### src/rtl/dcache_if.sv
// dcache_if: CPU, SRAM-array and memory signals of the L1 data-cache controller.
//   master: controller side (drives cpu_rdata/stall, sram_* controls, mem_* request)
//   slave : environment side (CPU, SRAM array, main memory)
interface dcache_if #(
  parameter int ADDR_W = 32,
  parameter int BLOCK_BYTES = 16,
  parameter int INDEX_W = 5
);
  localparam int OFF_W = $clog2(BLOCK_BYTES);
  localparam int TAG_W = ADDR_W - INDEX_W - OFF_W;
  logic cpu_ren;
  logic cpu_wen;
  logic [ADDR_W-1:0] cpu_addr;
  logic [31:0] cpu_wdata;
  logic [3:0] cpu_byte_en;
  logic [31:0] cpu_rdata;
  logic stall;
  logic sram_ren;
  logic sram_wen;
  logic sram_mem_wen;
  logic [BLOCK_BYTES-1:0] sram_bytes_access;
  logic [TAG_W+INDEX_W-1:0] sram_block_addr;
  logic [8*BLOCK_BYTES-1:0] sram_data_in;
  logic sram_hit;
  logic sram_dirty;
  logic [8*BLOCK_BYTES-1:0] sram_data_out;
  logic [TAG_W-1:0] sram_victim_tag;
  logic mem_req;
  logic mem_we;
  logic [ADDR_W-1:0] mem_addr;
  logic [8*BLOCK_BYTES-1:0] mem_wdata;
  logic [8*BLOCK_BYTES-1:0] mem_rdata;
  logic mem_ack;
  modport master (
    input cpu_ren, cpu_wen, cpu_addr, cpu_wdata, cpu_byte_en,
    input sram_hit, sram_dirty, sram_data_out, sram_victim_tag,
    input mem_rdata, mem_ack,
    output cpu_rdata, stall,
    output sram_ren, sram_wen, sram_mem_wen, sram_bytes_access, sram_block_addr, sram_data_in,
    output mem_req, mem_we, mem_addr, mem_wdata
  );
  modport slave (
    output cpu_ren, cpu_wen, cpu_addr, cpu_wdata, cpu_byte_en,
    output sram_hit, sram_dirty, sram_data_out, sram_victim_tag,
    output mem_rdata, mem_ack,
    input cpu_rdata, stall,
    input sram_ren, sram_wen, sram_mem_wen, sram_bytes_access, sram_block_addr, sram_data_in,
    input mem_req, mem_we, mem_addr, mem_wdata
  );
endinterface

### src/rtl/dcache_ctrl.sv
// dcache_ctrl: L1 data-cache miss handler (hit lookup, stall, dirty writeback, refill, install, replay).
//   clk, rst_n (async active-low), bus (dcache_if.master: CPU, SRAM array, memory),
//   hit_cnt / miss_cnt performance counters.
//   Define DCACHE_PERF_CNT_EN to build the counters; otherwise they are tied to zero.
module dcache_ctrl #(
  parameter int ADDR_W = 32,
  parameter int BLOCK_BYTES = 16,
  parameter int INDEX_W = 5
) (
  input  logic clk,
  input  logic rst_n,
  dcache_if.master bus,
  output logic [31:0] hit_cnt,
  output logic [31:0] miss_cnt
);
  localparam int OFF_W = $clog2(BLOCK_BYTES);
  localparam int TAG_W = ADDR_W - INDEX_W - OFF_W;
  localparam int BA_W = TAG_W + INDEX_W;
  localparam int WORDS = BLOCK_BYTES / 4;
  typedef enum logic [1:0] {IDLE, WRITEBACK, REFILL, INSTALL} state_t;
  state_t state, state_nx;
  logic [8*BLOCK_BYTES-1:0] victim_blk, refill_buf;
  logic [TAG_W-1:0] victim_tag;
  logic [BA_W-1:0] req_baddr, cpu_baddr;
  logic [31:0] rdata_w;
  logic [BLOCK_BYTES-1:0] byte_mask;
  logic req, idle, hit, miss;
  assign cpu_baddr = bus.cpu_addr[ADDR_W-1:OFF_W];
  assign req = bus.cpu_ren | bus.cpu_wen;
  assign idle = state == IDLE;
  assign hit = idle & req & bus.sram_hit;
  assign miss = idle & req & ~bus.sram_hit;
  // word select only exists when a block holds more than one word
  if (WORDS > 1) begin : g_wsel
    logic [OFF_W-3:0] w;
    assign w = bus.cpu_addr[OFF_W-1:2];
    assign rdata_w = bus.sram_data_out[32*w +: 32];
    assign byte_mask = BLOCK_BYTES'(bus.cpu_byte_en) << (4*w);
  end else begin : g_wsel
    assign rdata_w = bus.sram_data_out[31:0];
    assign byte_mask = BLOCK_BYTES'(bus.cpu_byte_en);
  end
  always_ff @(posedge clk or negedge rst_n)
    if (!rst_n) state <= IDLE;
    else state <= state_nx;
  always_ff @(posedge clk or negedge rst_n)
    if (!rst_n) begin
      victim_blk <= '0;
      victim_tag <= '0;
      req_baddr <= '0;
      refill_buf <= '0;
    end else begin
      if (miss) begin
        victim_blk <= bus.sram_data_out;
        victim_tag <= bus.sram_victim_tag;
        req_baddr <= cpu_baddr;
      end
      if (state == REFILL && bus.mem_ack) refill_buf <= bus.mem_rdata;
    end
  always_comb begin
    state_nx = state;
    case (state)
      IDLE:      if (miss) state_nx = bus.sram_dirty ? WRITEBACK : REFILL;
      WRITEBACK: if (bus.mem_ack) state_nx = REFILL;
      REFILL:    if (bus.mem_ack) state_nx = INSTALL;
      default:   state_nx = IDLE;
    endcase
    bus.sram_ren = idle & bus.cpu_ren & ~bus.cpu_wen;
    bus.sram_wen = idle & bus.cpu_wen & bus.sram_hit;
    bus.sram_mem_wen = state == INSTALL;
    bus.sram_block_addr = idle ? cpu_baddr : req_baddr;
    bus.sram_bytes_access = idle ? byte_mask : '1;
    bus.sram_data_in = idle ? {WORDS{bus.cpu_wdata}} : refill_buf;
    bus.cpu_rdata = rdata_w;
    bus.stall = req & ~(idle & bus.sram_hit);
    bus.mem_req = state == WRITEBACK || state == REFILL;
    bus.mem_we = state == WRITEBACK;
    bus.mem_addr = state == WRITEBACK ? {victim_tag, req_baddr[INDEX_W-1:0], {OFF_W{1'b0}}}
                                      : {req_baddr, {OFF_W{1'b0}}};
    bus.mem_wdata = victim_blk;
  end
`ifdef DCACHE_PERF_CNT_EN
  // the first IDLE cycle after INSTALL is the replay of the missed access
  logic replay;
  always_ff @(posedge clk or negedge rst_n)
    if (!rst_n) begin
      replay <= 1'b0;
      hit_cnt <= '0;
      miss_cnt <= '0;
    end else begin
      replay <= state == INSTALL;
      if (hit && !replay) hit_cnt <= hit_cnt + 32'd1;
      if (miss) miss_cnt <= miss_cnt + 32'd1;
    end
`else
  assign hit_cnt = '0;
  assign miss_cnt = '0;
`endif
endmodule

### src/flat_wrapper.sv
// flat-port wrapper written by rule: the top's interface ports become plain ports
module dcache_ctrl_flat 
#(
  parameter int ADDR_W = 32,
  parameter int BLOCK_BYTES = 16,
  parameter int INDEX_W = 5
)
  (clk, rst_n, hit_cnt, miss_cnt, bus_cpu_ren, bus_cpu_wen, bus_cpu_addr, bus_cpu_wdata, bus_cpu_byte_en, bus_sram_hit, bus_sram_dirty, bus_sram_data_out, bus_sram_victim_tag, bus_mem_rdata, bus_mem_ack, bus_cpu_rdata, bus_stall, bus_sram_ren, bus_sram_wen, bus_sram_mem_wen, bus_sram_bytes_access, bus_sram_block_addr, bus_sram_data_in, bus_mem_req, bus_mem_we, bus_mem_addr, bus_mem_wdata);
  dcache_if #(.ADDR_W(ADDR_W), .BLOCK_BYTES(BLOCK_BYTES), .INDEX_W(INDEX_W)) bus_i ();
  input  logic clk;
  input  logic rst_n;
  output logic [31:0] hit_cnt;
  output logic [31:0] miss_cnt;
  input wire logic [$bits(bus_i.cpu_ren)-1:0] bus_cpu_ren;
  input wire logic [$bits(bus_i.cpu_wen)-1:0] bus_cpu_wen;
  input wire logic [$bits(bus_i.cpu_addr)-1:0] bus_cpu_addr;
  input wire logic [$bits(bus_i.cpu_wdata)-1:0] bus_cpu_wdata;
  input wire logic [$bits(bus_i.cpu_byte_en)-1:0] bus_cpu_byte_en;
  input wire logic [$bits(bus_i.sram_hit)-1:0] bus_sram_hit;
  input wire logic [$bits(bus_i.sram_dirty)-1:0] bus_sram_dirty;
  input wire logic [$bits(bus_i.sram_data_out)-1:0] bus_sram_data_out;
  input wire logic [$bits(bus_i.sram_victim_tag)-1:0] bus_sram_victim_tag;
  input wire logic [$bits(bus_i.mem_rdata)-1:0] bus_mem_rdata;
  input wire logic [$bits(bus_i.mem_ack)-1:0] bus_mem_ack;
  output wire logic [$bits(bus_i.cpu_rdata)-1:0] bus_cpu_rdata;
  output wire logic [$bits(bus_i.stall)-1:0] bus_stall;
  output wire logic [$bits(bus_i.sram_ren)-1:0] bus_sram_ren;
  output wire logic [$bits(bus_i.sram_wen)-1:0] bus_sram_wen;
  output wire logic [$bits(bus_i.sram_mem_wen)-1:0] bus_sram_mem_wen;
  output wire logic [$bits(bus_i.sram_bytes_access)-1:0] bus_sram_bytes_access;
  output wire logic [$bits(bus_i.sram_block_addr)-1:0] bus_sram_block_addr;
  output wire logic [$bits(bus_i.sram_data_in)-1:0] bus_sram_data_in;
  output wire logic [$bits(bus_i.mem_req)-1:0] bus_mem_req;
  output wire logic [$bits(bus_i.mem_we)-1:0] bus_mem_we;
  output wire logic [$bits(bus_i.mem_addr)-1:0] bus_mem_addr;
  output wire logic [$bits(bus_i.mem_wdata)-1:0] bus_mem_wdata;
  assign bus_i.cpu_ren = bus_cpu_ren;
  assign bus_i.cpu_wen = bus_cpu_wen;
  assign bus_i.cpu_addr = bus_cpu_addr;
  assign bus_i.cpu_wdata = bus_cpu_wdata;
  assign bus_i.cpu_byte_en = bus_cpu_byte_en;
  assign bus_i.sram_hit = bus_sram_hit;
  assign bus_i.sram_dirty = bus_sram_dirty;
  assign bus_i.sram_data_out = bus_sram_data_out;
  assign bus_i.sram_victim_tag = bus_sram_victim_tag;
  assign bus_i.mem_rdata = bus_mem_rdata;
  assign bus_i.mem_ack = bus_mem_ack;
  assign bus_cpu_rdata = bus_i.cpu_rdata;
  assign bus_stall = bus_i.stall;
  assign bus_sram_ren = bus_i.sram_ren;
  assign bus_sram_wen = bus_i.sram_wen;
  assign bus_sram_mem_wen = bus_i.sram_mem_wen;
  assign bus_sram_bytes_access = bus_i.sram_bytes_access;
  assign bus_sram_block_addr = bus_i.sram_block_addr;
  assign bus_sram_data_in = bus_i.sram_data_in;
  assign bus_mem_req = bus_i.mem_req;
  assign bus_mem_we = bus_i.mem_we;
  assign bus_mem_addr = bus_i.mem_addr;
  assign bus_mem_wdata = bus_i.mem_wdata;
  dcache_ctrl #(.ADDR_W(ADDR_W), .BLOCK_BYTES(BLOCK_BYTES), .INDEX_W(INDEX_W)) u_core (.clk(clk), .rst_n(rst_n), .bus(bus_i), .hit_cnt(hit_cnt), .miss_cnt(miss_cnt));
endmodule
### config.mk
export PLATFORM = asap7
export DESIGN_NAME = dcache_ctrl_flat
export DESIGN_NICKNAME = d
export VERILOG_FILES = /design/src/rtl/dcache_if.sv /design/src/rtl/dcache_ctrl.sv /design/src/flat_wrapper.sv
export SDC_FILE = /design/constraint.sdc
export NUM_CORES = 1
export LEC_CHECK = 0
export BUFFER_PORTS_ARGS = -buffer_cell BUFx2_ASAP7_75t_R
export CORE_AREA = 1 1 26.1 26.3
export CORNER = TC
export DETAILED_ROUTE_END_ITERATION = 6
export DIE_AREA = 0 0 27.1 27.3
export PLACE_DENSITY = 0.79
export SYNTH_ARGS = -nofsm -noshare
export SYNTH_HDL_FRONTEND = slang
export SYNTH_SLANG_ARGS = --single-unit
### constraint.sdc
# times in ps, capacitances in fF
create_clock -name clk -period 240 [get_ports clk]
set_clock_uncertainty 5 [all_clocks]
set_input_delay 36 -clock clk [delete_from_list [all_inputs] [get_ports clk]]
set_output_delay 36 -clock clk [all_outputs]
set_load 2 [all_outputs]
==> flow_summary.toml, run 1 <==
[timing]
finalWorstPathRequiredPeriod_ps = 377
tightest_slew_ps = 172
fmaxAchievable_mhz = 2650
crit_path_setup_slack_layout_ps = -137
part_of_the_cycle_the_worst_path_needs_pct = 157
finalSetupViolCount = 571
grt_setup_unrepaired = "yes"
report.final.slew_viol_count = 0
totalNegativeSetupSlack_ps = -35847
report.final.hold_viol_count = 0
relSlewSlack_pct = 46.2

[cts]
clock_tree.buffer_depth = 3
worst_skew_pair.late_latency_ps = 91
clock_tree_from_tritoncts = "done"
cts_buffers = 19
cts.root.buffer_cell = "BUFx8"
cts.sinks = 309
clock_tree.htree_level_count = 1
cts.clk_slew.worst_paths_ps = 19

[critical_path]
worst_setup_path_startpoint = "u_core.state[1]"
worst-endpoint-required_ps = 199
critPathLaunchType = "flip-flop"
worstReg2RegEnd = "u_core.refill_buf[108]"
critical_path_arrival_ps = 336
critical_path.max_stage_delay_ps = 65
timing.reg2reg.setup_slack_ps = -75
path_cells = "BUFx3, BUFx10, AND3x2, AO21x1, BUFx2"
setup.worst_path.end_class = "output pin"
critical_path.reg2reg.startpoint = "u_core.state[0]"
timing.critical_path.fanout_max = 35
timing.reg2reg.worst_path_depth = 9
crit_path_class = "flip-flop to output pin"
cp_slowest_cell = "DFFASRHQNx1"

[detailed_routing]
m3_routed_wirelength_um = 5120
wl_per_cell_um = 2.75
route.layer.m2.wl_um = 2690
final_wirelength_um = 10900
drt.antenna.violating_nets = 0
post_drt_via_cell_ratio = 7.29
firstDrtPassIters = 4
vias = 28800
drt_drc_violations_left = 0
dr.first_iter.drc_count = 821
dr_wl_m4_um = 2180

[synth]
yosysTopAreaCellShare_pct = 46.1
post_synth_inst_count = 1949
yosys.cell_count.top_type = "AO21x1"
synth_area_leader_cell = "DFFASRHQNx1"
netlist_top_cells_count = "AO21x1 (341), INVx1 (331), DFFASRHQNx1 (309), AOI21x1 (205), BUFx2 (204)"
synth_cell_type_count = 22
postSynth.topFlopCell = "DFFASRHQNx1"
synthesis.area_um2 = 254
synth_seq_cells = 309
synth.yosys.seq_area_share_pct = 46.1
synthArstFlopShare_pct = 100
biggest_area_contributors_in_the_synthesized_netlist = "DFFASRHQNx1 (46%), AO21x1 (12%), AOI21x1 (9.4%)"
syn-mean-instance-area_um2 = 0.130
ys.warnings.count = 1

[worst_hold_path]
hold_path.startpoint = "bus_sram_data_out[88]"
min_path_cells = 4
holdCritPathClass = "input pin to flip-flop"
worstHoldEndpoint = "u_core.bus.mem_wdata[88]"

[die]
num_io_pins = 788
die_height_um = 27.3
fp.coreArea_um2 = 629
die-width_um = 27.1
rows = 93
floorplan.die_area_um2 = 740
start_util_pct = 40.4

[placed_design]
place.port_buffers = 717
detailedPlacementHpwl_um = 6670
gpl.final_weighted_congestion = 0.643

[final_layout]
area_growth_syn_to_layout_pct = 56.3
insertedDiodeCount = 0
multiInputGateArea_um2 = 105
num-nets-final = 4113
register_area_um2 = 117
post_route_cells_drive_above_1_share_pct = 50.8
n_fill_cell = 2264

[global_routing]
track_usage_pct = 15.0
grt_pass1_wl_um = 14100
grt_start_max_net_pins = 49
grt_overflow = 0
grt_pass1_vias = 24800

[power_and_ir_drop]
power-per-cell-area_mw_per_mm2 = 28000
clkPwrFrac_pct = 10.1
p_comb_share_pct = 61.2
switching_share_pct = 41.1
pwr-share-seq_pct = 28.7
switching_power_w = 0.00457
power.static_leakage_nw = 296
power.ir.vdd_worst_v = 0.00906
internal_power_w = 0.00654
total_power_w = 0.0111

[outcome]
outcome = "complete, but fails checks"
violations_in_the_final_reports = "negative setup slack"

[flow_run]
max_cap_viol_count = 0
worst max-delay path by stage:
| stage | to | slack, ps | depth (start not counted) |
|---|---|---|---|
| after global routing | bus_sram_data_in[33] | -151 | 5 |
| final | bus_sram_data_in[33] | -137 | 5 |
| after detailed placement | bus_sram_data_in[61] | -32 | 5 |
| after floorplan | u_core.bus.mem_wdata[100] | -3 | 7 |
| after CTS | bus_sram_data_in[124] | -123 | 6 |
| after global placement | bus_sram_data_in[61] | -31 | 5 |
final cells by class:
| type | instances | area share [%] |
|---|---|---|
| Inverter | 331 | 3.66 |
| Tie cell | 377 | 4.15 |
| Timing Repair Buffer | 1646 | 33.1 |
| Multi-Input combinational cell | 1075 | 26.5 |
| Sequential cell | 309 | 29.5 |
| Clock inverter | 6 | 0.121 |
| Clock buffer | 26 | 1.58 |
| Tap cell | 186 | 1.37 |
what timing repair did:
action                                  CTS  global route
resized for setup                       110            41
endpoints found under the hold margin   442           139
setup buffers                             4             4
endpoints found under the setup margin  539           634
pin swaps                                30            15
gates cloned                              8             8
hold buffers                            635           139
cells by family (layout without fill, tap and decap cells):
| logic type | after synthesis | after routing | synth area share (%) |
|---|---|---|---|
| buffers and inverters | 563 | 2009 | 12.9 |
| AND/OR/NAND/NOR | 322 | 322 | 11.1 |
| XOR/XNOR | 1 | 1 | 0.0631 |
| AO/OA/AOI/OAI | 752 | 752 | 29.8 |
| flip-flops | 309 | 309 | 46.1 |
| other | 2 | 377 | 0.0344 |
worst max-delay path, delay by kind of cell (launching register included):
kind | cells | cell delay [ps]
flops | 1 | 65
compound gates | 1 | 24
simple gates | 1 | 50
buf+inv | 3 | 86
layer usage:
| metal | share of wire, % | GRT usage, % | vias up |
|---|---|---|---|
| M7 | 0.14 | 0 | - |
| M6 | 0.20 | 0.394 | 8 |
| M5 | 7.8 | 5.12 | 20 |
| M4 | 20 | 8.02 | 785 |
| M3 | 47 | 30.0 | 3974 |
| M2 | 25 | 30.5 | 14500 |
| M1 | - | - | 9544 |
power groups by stage:
stage | clock, W | combinational [W] | sequential, W
final | 0.00112 | 0.00680 | 0.00319
after CTS | 0.00110 | 0.00638 | 0.00314
after detailed placement | 0 | 0.00590 | 0.00318
after global placement | 0 | 0.00586 | 0.00317
after floorplan | 0 | 0.00398 | 0.00311
after global routing | 0.00115 | 0.00697 | 0.00322
layout by cell type (no fill, tap or decap), drive strengths merged:
cell type  Yosys  routed
AND2           4       4
AOI21        205     205
DFFASRHQN    309     309
OA211         66      66
INV          331     337
OAI21          1       1
AND3          63      63
NAND2         67      67
TIELO          1      68
AO21         351     351
OR3          129     129
TIEHI          1     309
BUF          232    1672
OA21         129     129
NOR2          59      59
XOR2           1       1
registers in the layout, indices dropped and copies added (netlist names):
name / flops
u_core.req_baddr: 28
u_core.state: 2
u_core.bus.mem_wdata: 128
u_core.refill_buf: 128
u_core.victim_tag: 23
per-stage QoR:
stage               worst slack (ps)  util [%]  instances  hold slack [ps]  cell area (um2)
floorplan                      -3.24         -       2324             9.84              272
global placement               -31.0      51.9       3126             44.3              327
detailed placement             -31.5      51.9       3126             44.9              327
CTS                             -123      61.1       3805            -8.07              384
global route                    -151      63.1       3956            -1.28              397
finish                          -137      63.1       3956             1.94              397
Power figures use the tool's default switching activity.
==> run 2, diff against run 1 <==
--- a/config.mk
+++ b/config.mk
@@ -10,6 +10,7 @@
 export CORNER = TC
 export DETAILED_ROUTE_END_ITERATION = 6
 export DIE_AREA = 0 0 27.1 27.3
+export GPL_TIMING_DRIVEN = 0
 export PLACE_DENSITY = 0.79
 export SYNTH_ARGS = -nofsm -noshare
 export SYNTH_HDL_FRONTEND = slang
==> run 2 against run 1 <==
Effect of this change:
- hold slack hardly changed
- clock-buffer cell count stayed put
- global-route usage is 1.4 points higher
- die area stayed put
- the run still ends with negative setup slack unresolved
==> flow_summary.toml, run 2 (same netlist as run 1, synthesis figures left out) <==
[outcome]
outcome = "complete, but fails checks"
violations_in_the_final_reports = "negative setup slack"

[power_and_ir_drop]
power.static_leakage_nw = 300
power-per-cell-area_mw_per_mm2 = 27900
internal_power_w = 0.00653
p_comb_share_pct = 61.1
power.ir.vdd_worst_v = 0.00936
switching_power_w = 0.00463
pwr-share-seq_pct = 28.5
clkPwrFrac_pct = 10.4
switching_share_pct = 41.5
total_power_w = 0.0112

[detailed_routing]
dr.first_iter.drc_count = 674
final_wirelength_um = 11300
vias = 29200
drt.antenna.violating_nets = 0
post_drt_via_cell_ratio = 7.28
drt_drc_violations_left = 0
wl_per_cell_um = 2.83
firstDrtPassIters = 7

[die]
floorplan.die_area_um2 = 740
die-width_um = 27.1
die_height_um = 27.3
num_io_pins = 788
rows = 93
start_util_pct = 40.4
fp.coreArea_um2 = 629

[timing]
finalSetupViolCount = 601
relSlewSlack_pct = 10.3
fmaxAchievable_mhz = 2850
tightest_slew_ps = 287
finalWorstPathRequiredPeriod_ps = 351
part_of_the_cycle_the_worst_path_needs_pct = 146
grt_setup_unrepaired = "yes"
totalNegativeSetupSlack_ps = -33299
report.final.hold_viol_count = 0
crit_path_setup_slack_layout_ps = -111
report.final.slew_viol_count = 0

[final_layout]
num-nets-final = 4167
area_growth_syn_to_layout_pct = 57.3
leading_cell_types_in_the_layout_fill_and_taps_excluded = "BUFx2 (1562), AO21x1 (341), INVx1 (330), DFFASRHQNx1 (309), TIEHIx1 (309)"
n_fill_cell = 2516
finalInstanceArea_um2 = 400
post_route_cells_drive_above_1_share_pct = 51.7
layout.cells.most_common = "BUFx2"
final-instance-count-excl-fill = 4010
insertedDiodeCount = 0

[placed_design]
postPlaceCellArea_um2 = 331
dp_worst_setup_slack_ps = -73.6
gpl.final_weighted_congestion = 0.642
place.port_buffers = 716
detailedPlacementHpwl_um = 7640
place_inst = 3229

[critical_path]
worst-endpoint-required_ps = 199
timing.reg2reg.setup_slack_ps = -48
critPathLaunchType = "flip-flop"
crit_path_class = "flip-flop to output pin"
critical_path_arrival_ps = 310
setup.worst_path.end_class = "output pin"
timing.critical_path.fanout_max = 10

[cts]
worst_skew_pair.late_latency_ps = 92
cts_buffers = 19
clock_tree_from_tritoncts = "done"
clock_tree.htree_level_count = 1
clock_tree.buffer_depth = 3
cts.sinks = 309
cts.root.buffer_cell = "BUFx8"
cts.clk_slew.worst_paths_ps = 21

[worst_hold_path]
holdCritPathClass = "input pin to flip-flop"

[global_routing]
grt_pass1_vias = 25300
grt_overflow = 0
grt_pass1_wl_um = 15000
track_usage_pct = 16.4
grt_start_max_net_pins = 100

[flow_run]
max_cap_viol_count = 0
run 2: path summary, 6_finish.rpt:
check                                        from  cells after the start                   endpoint
setup / recovery                  u_core.state[0]                      6    bus_sram_block_addr[25]
hold / removal             bus_sram_data_out[115]                      4  u_core.bus.mem_wdata[115]
setup reg to reg                  u_core.state[1]                      7   u_core.bus.mem_wdata[17]
hold reg to reg               u_core.req_baddr[2]                      2        u_core.req_baddr[2]
max in group asynchronous                   rst_n                      6      u_core.victim_tag[13]
min in group asynchronous                   rst_n                      5      u_core.refill_buf[76]
run 2: through the flow:
| step | utilization (%) | hold WS [ps] |
|---|---|---|
| 2_1_floorplan | - | 9.84 |
| 3_3_place_gp | 52.3 | 55.7 |
| 3_5_place_dp | 52.5 | 43.9 |
| 4_1_cts | 61.8 | -4.01 |
| 5_1_grt | 63.5 | -2.47 |
| 6_report | 63.5 | 1.89 |
run 2: timing repair:
action                                 in CTS  in global routing
cloned                                      1                  6
resized for setup                         115                117
setup endpoints to repair                 571                662
hold buffers                              654                 84
endpoints found under the hold margin     359                 84
setup buffers                               2                  2
pin swaps                                   1                 22
run 2: final cells by class:
type	count	area, um2	area share [%]
buffer	232	23.0	5.76
timing repair buffer	1468	110	27.5
clock buffer	26	6.60	1.65
multi-input combinational	1075	106	26.6
tie	377	16.5	4.13
inverter	331	14.5	3.63
tap	186	5.42	1.36
clock inverter	6	0.539	0.135
sequential	309	117	29.3
run 2: power groups by stage:
stage / combinational [W] / clock, W / sequential (W)
after CTS: 0.00635 / 0.00115 / 0.00314
after global placement: 0.00592 / 0 / 0.00318
final: 0.00682 / 0.00116 / 0.00318
after detailed placement: 0.00597 / 0 / 0.00317
after floorplan: 0.00398 / 0 / 0.00311
after global routing: 0.00700 / 0.00119 / 0.00321
run 2: metal layers:
metal | GRT usage [%] | vias to the layer above | wire length [um]
M3 | 32.5 | 4016 | 5260
M6 | 0.184 | 6 | 15
M1 | - | 9652 | -
M5 | 6.12 | 12 | 874
M4 | 8.55 | 798 | 2280
M2 | 33.5 | 14700 | 2900
M7 | 0 | - | 10
run 2: worst max-delay path, stage by stage, from the launching register on:
cell	delay, ps
DFFASRHQNx1	60
BUFx6f	28
AND2x4	31
BUFx6f	25
NOR2x1	15
AO21x1	29
BUFx2	25
==> run 3, diff against run 2 <==
--- a/config.mk
+++ b/config.mk
@@ -12,6 +12,7 @@
 export DIE_AREA = 0 0 27.1 27.3
 export GPL_TIMING_DRIVEN = 0
 export PLACE_DENSITY = 0.79
+export SETUP_SLACK_MARGIN = 20.0
 export SYNTH_ARGS = -nofsm -noshare
 export SYNTH_HDL_FRONTEND = slang
 export SYNTH_SLANG_ARGS = --single-unit
==> run 3 against run 2 <==
Effect of this change:
- the flow still finishes with violations (negative setup slack)
- clock-buffer cell count increased by 1
- final cell count increased by 0.40%
- global-route usage about the same
- wire length increased by 0.28%
- sequential cell count unchanged
- critical path depth unchanged
- combinational power increased by 2%
- maximum frequency decreased by 1.2%
- first-iteration DRC count increased by 3.9%
- clock power about the same
- critical endpoint is now bus_sram_block_addr[21]
- largest power group unchanged
- highest routed layer unchanged
==> flow_summary.toml, run 3 (same netlist as run 1, synthesis figures left out) <==
[global_routing]
grt.m4_usage_pct = 8.22
grt_pass1_vias = 25200
grt_util_m3_pct = 33.1
grt_pass1_wl_um = 14900
grt_start_max_net_pins = 96
grt_busiest_layer = "M2"
track_usage_pct = 16.4
grt_overflow = 0
gr-usage-m2_pct = 33.5

[placed_design]
place.port_buffers = 716
gpl.final_weighted_congestion = 0.630
place_inst = 3229
dp_worst_setup_slack_ps = -58.7
detailedPlacementHpwl_um = 7550

[die]
start_util_pct = 40.4
fp.coreArea_um2 = 629
floorplan.die_area_um2 = 740
num_io_pins = 788
die_height_um = 27.3
rows = 93
die-width_um = 27.1

[critical_path]
timing.critical_path.fanout_max = 10
crit_path_class = "flip-flop to output pin"
setup.worst_path.end_class = "output pin"
worst-endpoint-required_ps = 199
critical_path_arrival_ps = 314
critPathLaunchType = "flip-flop"

[timing]
crit_path_setup_slack_layout_ps = -115
fmaxAchievable_mhz = 2810
tightest_slew_ps = 229
part_of_the_cycle_the_worst_path_needs_pct = 148
grt_setup_unrepaired = "yes"
finalWorstPathRequiredPeriod_ps = 355
report.final.hold_viol_count = 0
relSlewSlack_pct = 28.3
finalSetupViolCount = 603
report.final.slew_viol_count = 0

[detailed_routing]
wl_per_cell_um = 2.82
drt_drc_violations_left = 0
dr.first_iter.drc_count = 700
firstDrtPassIters = 4
post_drt_via_cell_ratio = 7.24
drt.antenna.violating_nets = 0
final_wirelength_um = 11400
vias = 29100

[flow_run]
max_cap_viol_count = 0

[cts]
cts.clk_slew.worst_paths_ps = 17
clock_tree.htree_level_count = 1
clock_tree.buffer_depth = 3
cts.root.buffer_cell = "BUFx8"
clock_tree_from_tritoncts = "done"
cts.sinks = 309
worst_skew_pair.late_latency_ps = 92
cts_buffers = 19

[power_and_ir_drop]
power.static_leakage_nw = 306
power-per-cell-area_mw_per_mm2 = 28000
power.ir.vdd_worst_v = 0.00990

[final_layout]
final-instance-count-excl-fill = 4026
post_route_cells_drive_above_1_share_pct = 51.9
area_growth_syn_to_layout_pct = 58.9
insertedDiodeCount = 0
leading_cell_types_in_the_layout_fill_and_taps_excluded = "BUFx2 (1520), AO21x1 (341), INVx1 (329), DFFASRHQNx1 (309), TIEHIx1 (309)"
num-nets-final = 4187
layout.cells.most_common = "BUFx2"

[worst_hold_path]
holdCritPathClass = "input pin to flip-flop"

[outcome]
outcome = "complete, but fails checks"
violations_in_the_final_reports = "negative setup slack"
==> run 3: final cells by class <==
cell class                      count  area, um2
Clock inverter                      1      0.321
Tap cell                          186       5.42
Timing Repair Buffer             1487        113
Fill cell                        2564        225
Inverter                          331       14.5
Clock buffer                       27       6.91
Sequential cell                   309        117
Buffer                            232       23.3
Tie cell                          377       16.5
Multi-Input combinational cell   1076        107
==> run 3: metrics by stage <==
stage | setup TNS (ps) | util [%] | area, um2 | hold slack [ps] | power [W]
after floorplan | -352 | - | 273 | 9.84 | 0.00714
after global placement | -127568 | 52.6 | 331 | 55.6 | 0.00915
after detailed placement | -15063 | 52.8 | 332 | 43.4 | 0.00918
after CTS | -31267 | 62.2 | 392 | -3.70 | 0.0107
after global routing | -36876 | 64.2 | 404 | -1.25 | 0.0115
final | -32819 | 64.2 | 404 | 1.79 | 0.0113
==> run 3: path summary, 6_finish.rpt <==
kind                                        start                         to  slack, ps  cells past startpoint
max reg2reg                       u_core.state[0]  u_core.bus.mem_wdata[108]        -52                      7
max in group asynchronous                   rst_n       u_core.victim_tag[7]         34                      6
max                               u_core.state[0]    bus_sram_block_addr[21]       -115                      6
min in group asynchronous                   rst_n      u_core.refill_buf[78]          8                      5
min                        bus_sram_data_out[125]  u_core.bus.mem_wdata[125]          2                      4
min reg2reg                u_core.refill_buf[103]     u_core.refill_buf[103]         67                      2
==> run 3: where the power goes <==
part,switching [W],internal [W]
logic,0.00356,0.00341
clock network,0.000560,0.000602
registers,0.000522,0.00265
==> run 3: timing repair <==
item,CTS,global route
setup buffers,7,4
pin swaps,1,3
gates cloned,2,10
resized for setup,119,137
endpoints found under the hold margin,368,92
setup endpoints to repair,674,674
hold buffers,654,92
==> run 3: worst max-delay path, cell delays in order, from the launching register on <==
cell         delay [ps]
DFFASRHQNx1          59
BUFx6f               27
AND2x2               34
BUFx6f               29
NOR2x1               15
AO21x1               28
BUFx2                24
==> run 3: metal layers <==
layer,part of all wire (%),wire (um),vias to the layer above
M1,-,-,9689
M2,25,2890,14700
M4,20,2260,745
M5,6.8,774,14
M7,0.11,12,-
M3,48,5440,3992
M6,0.079,9,4
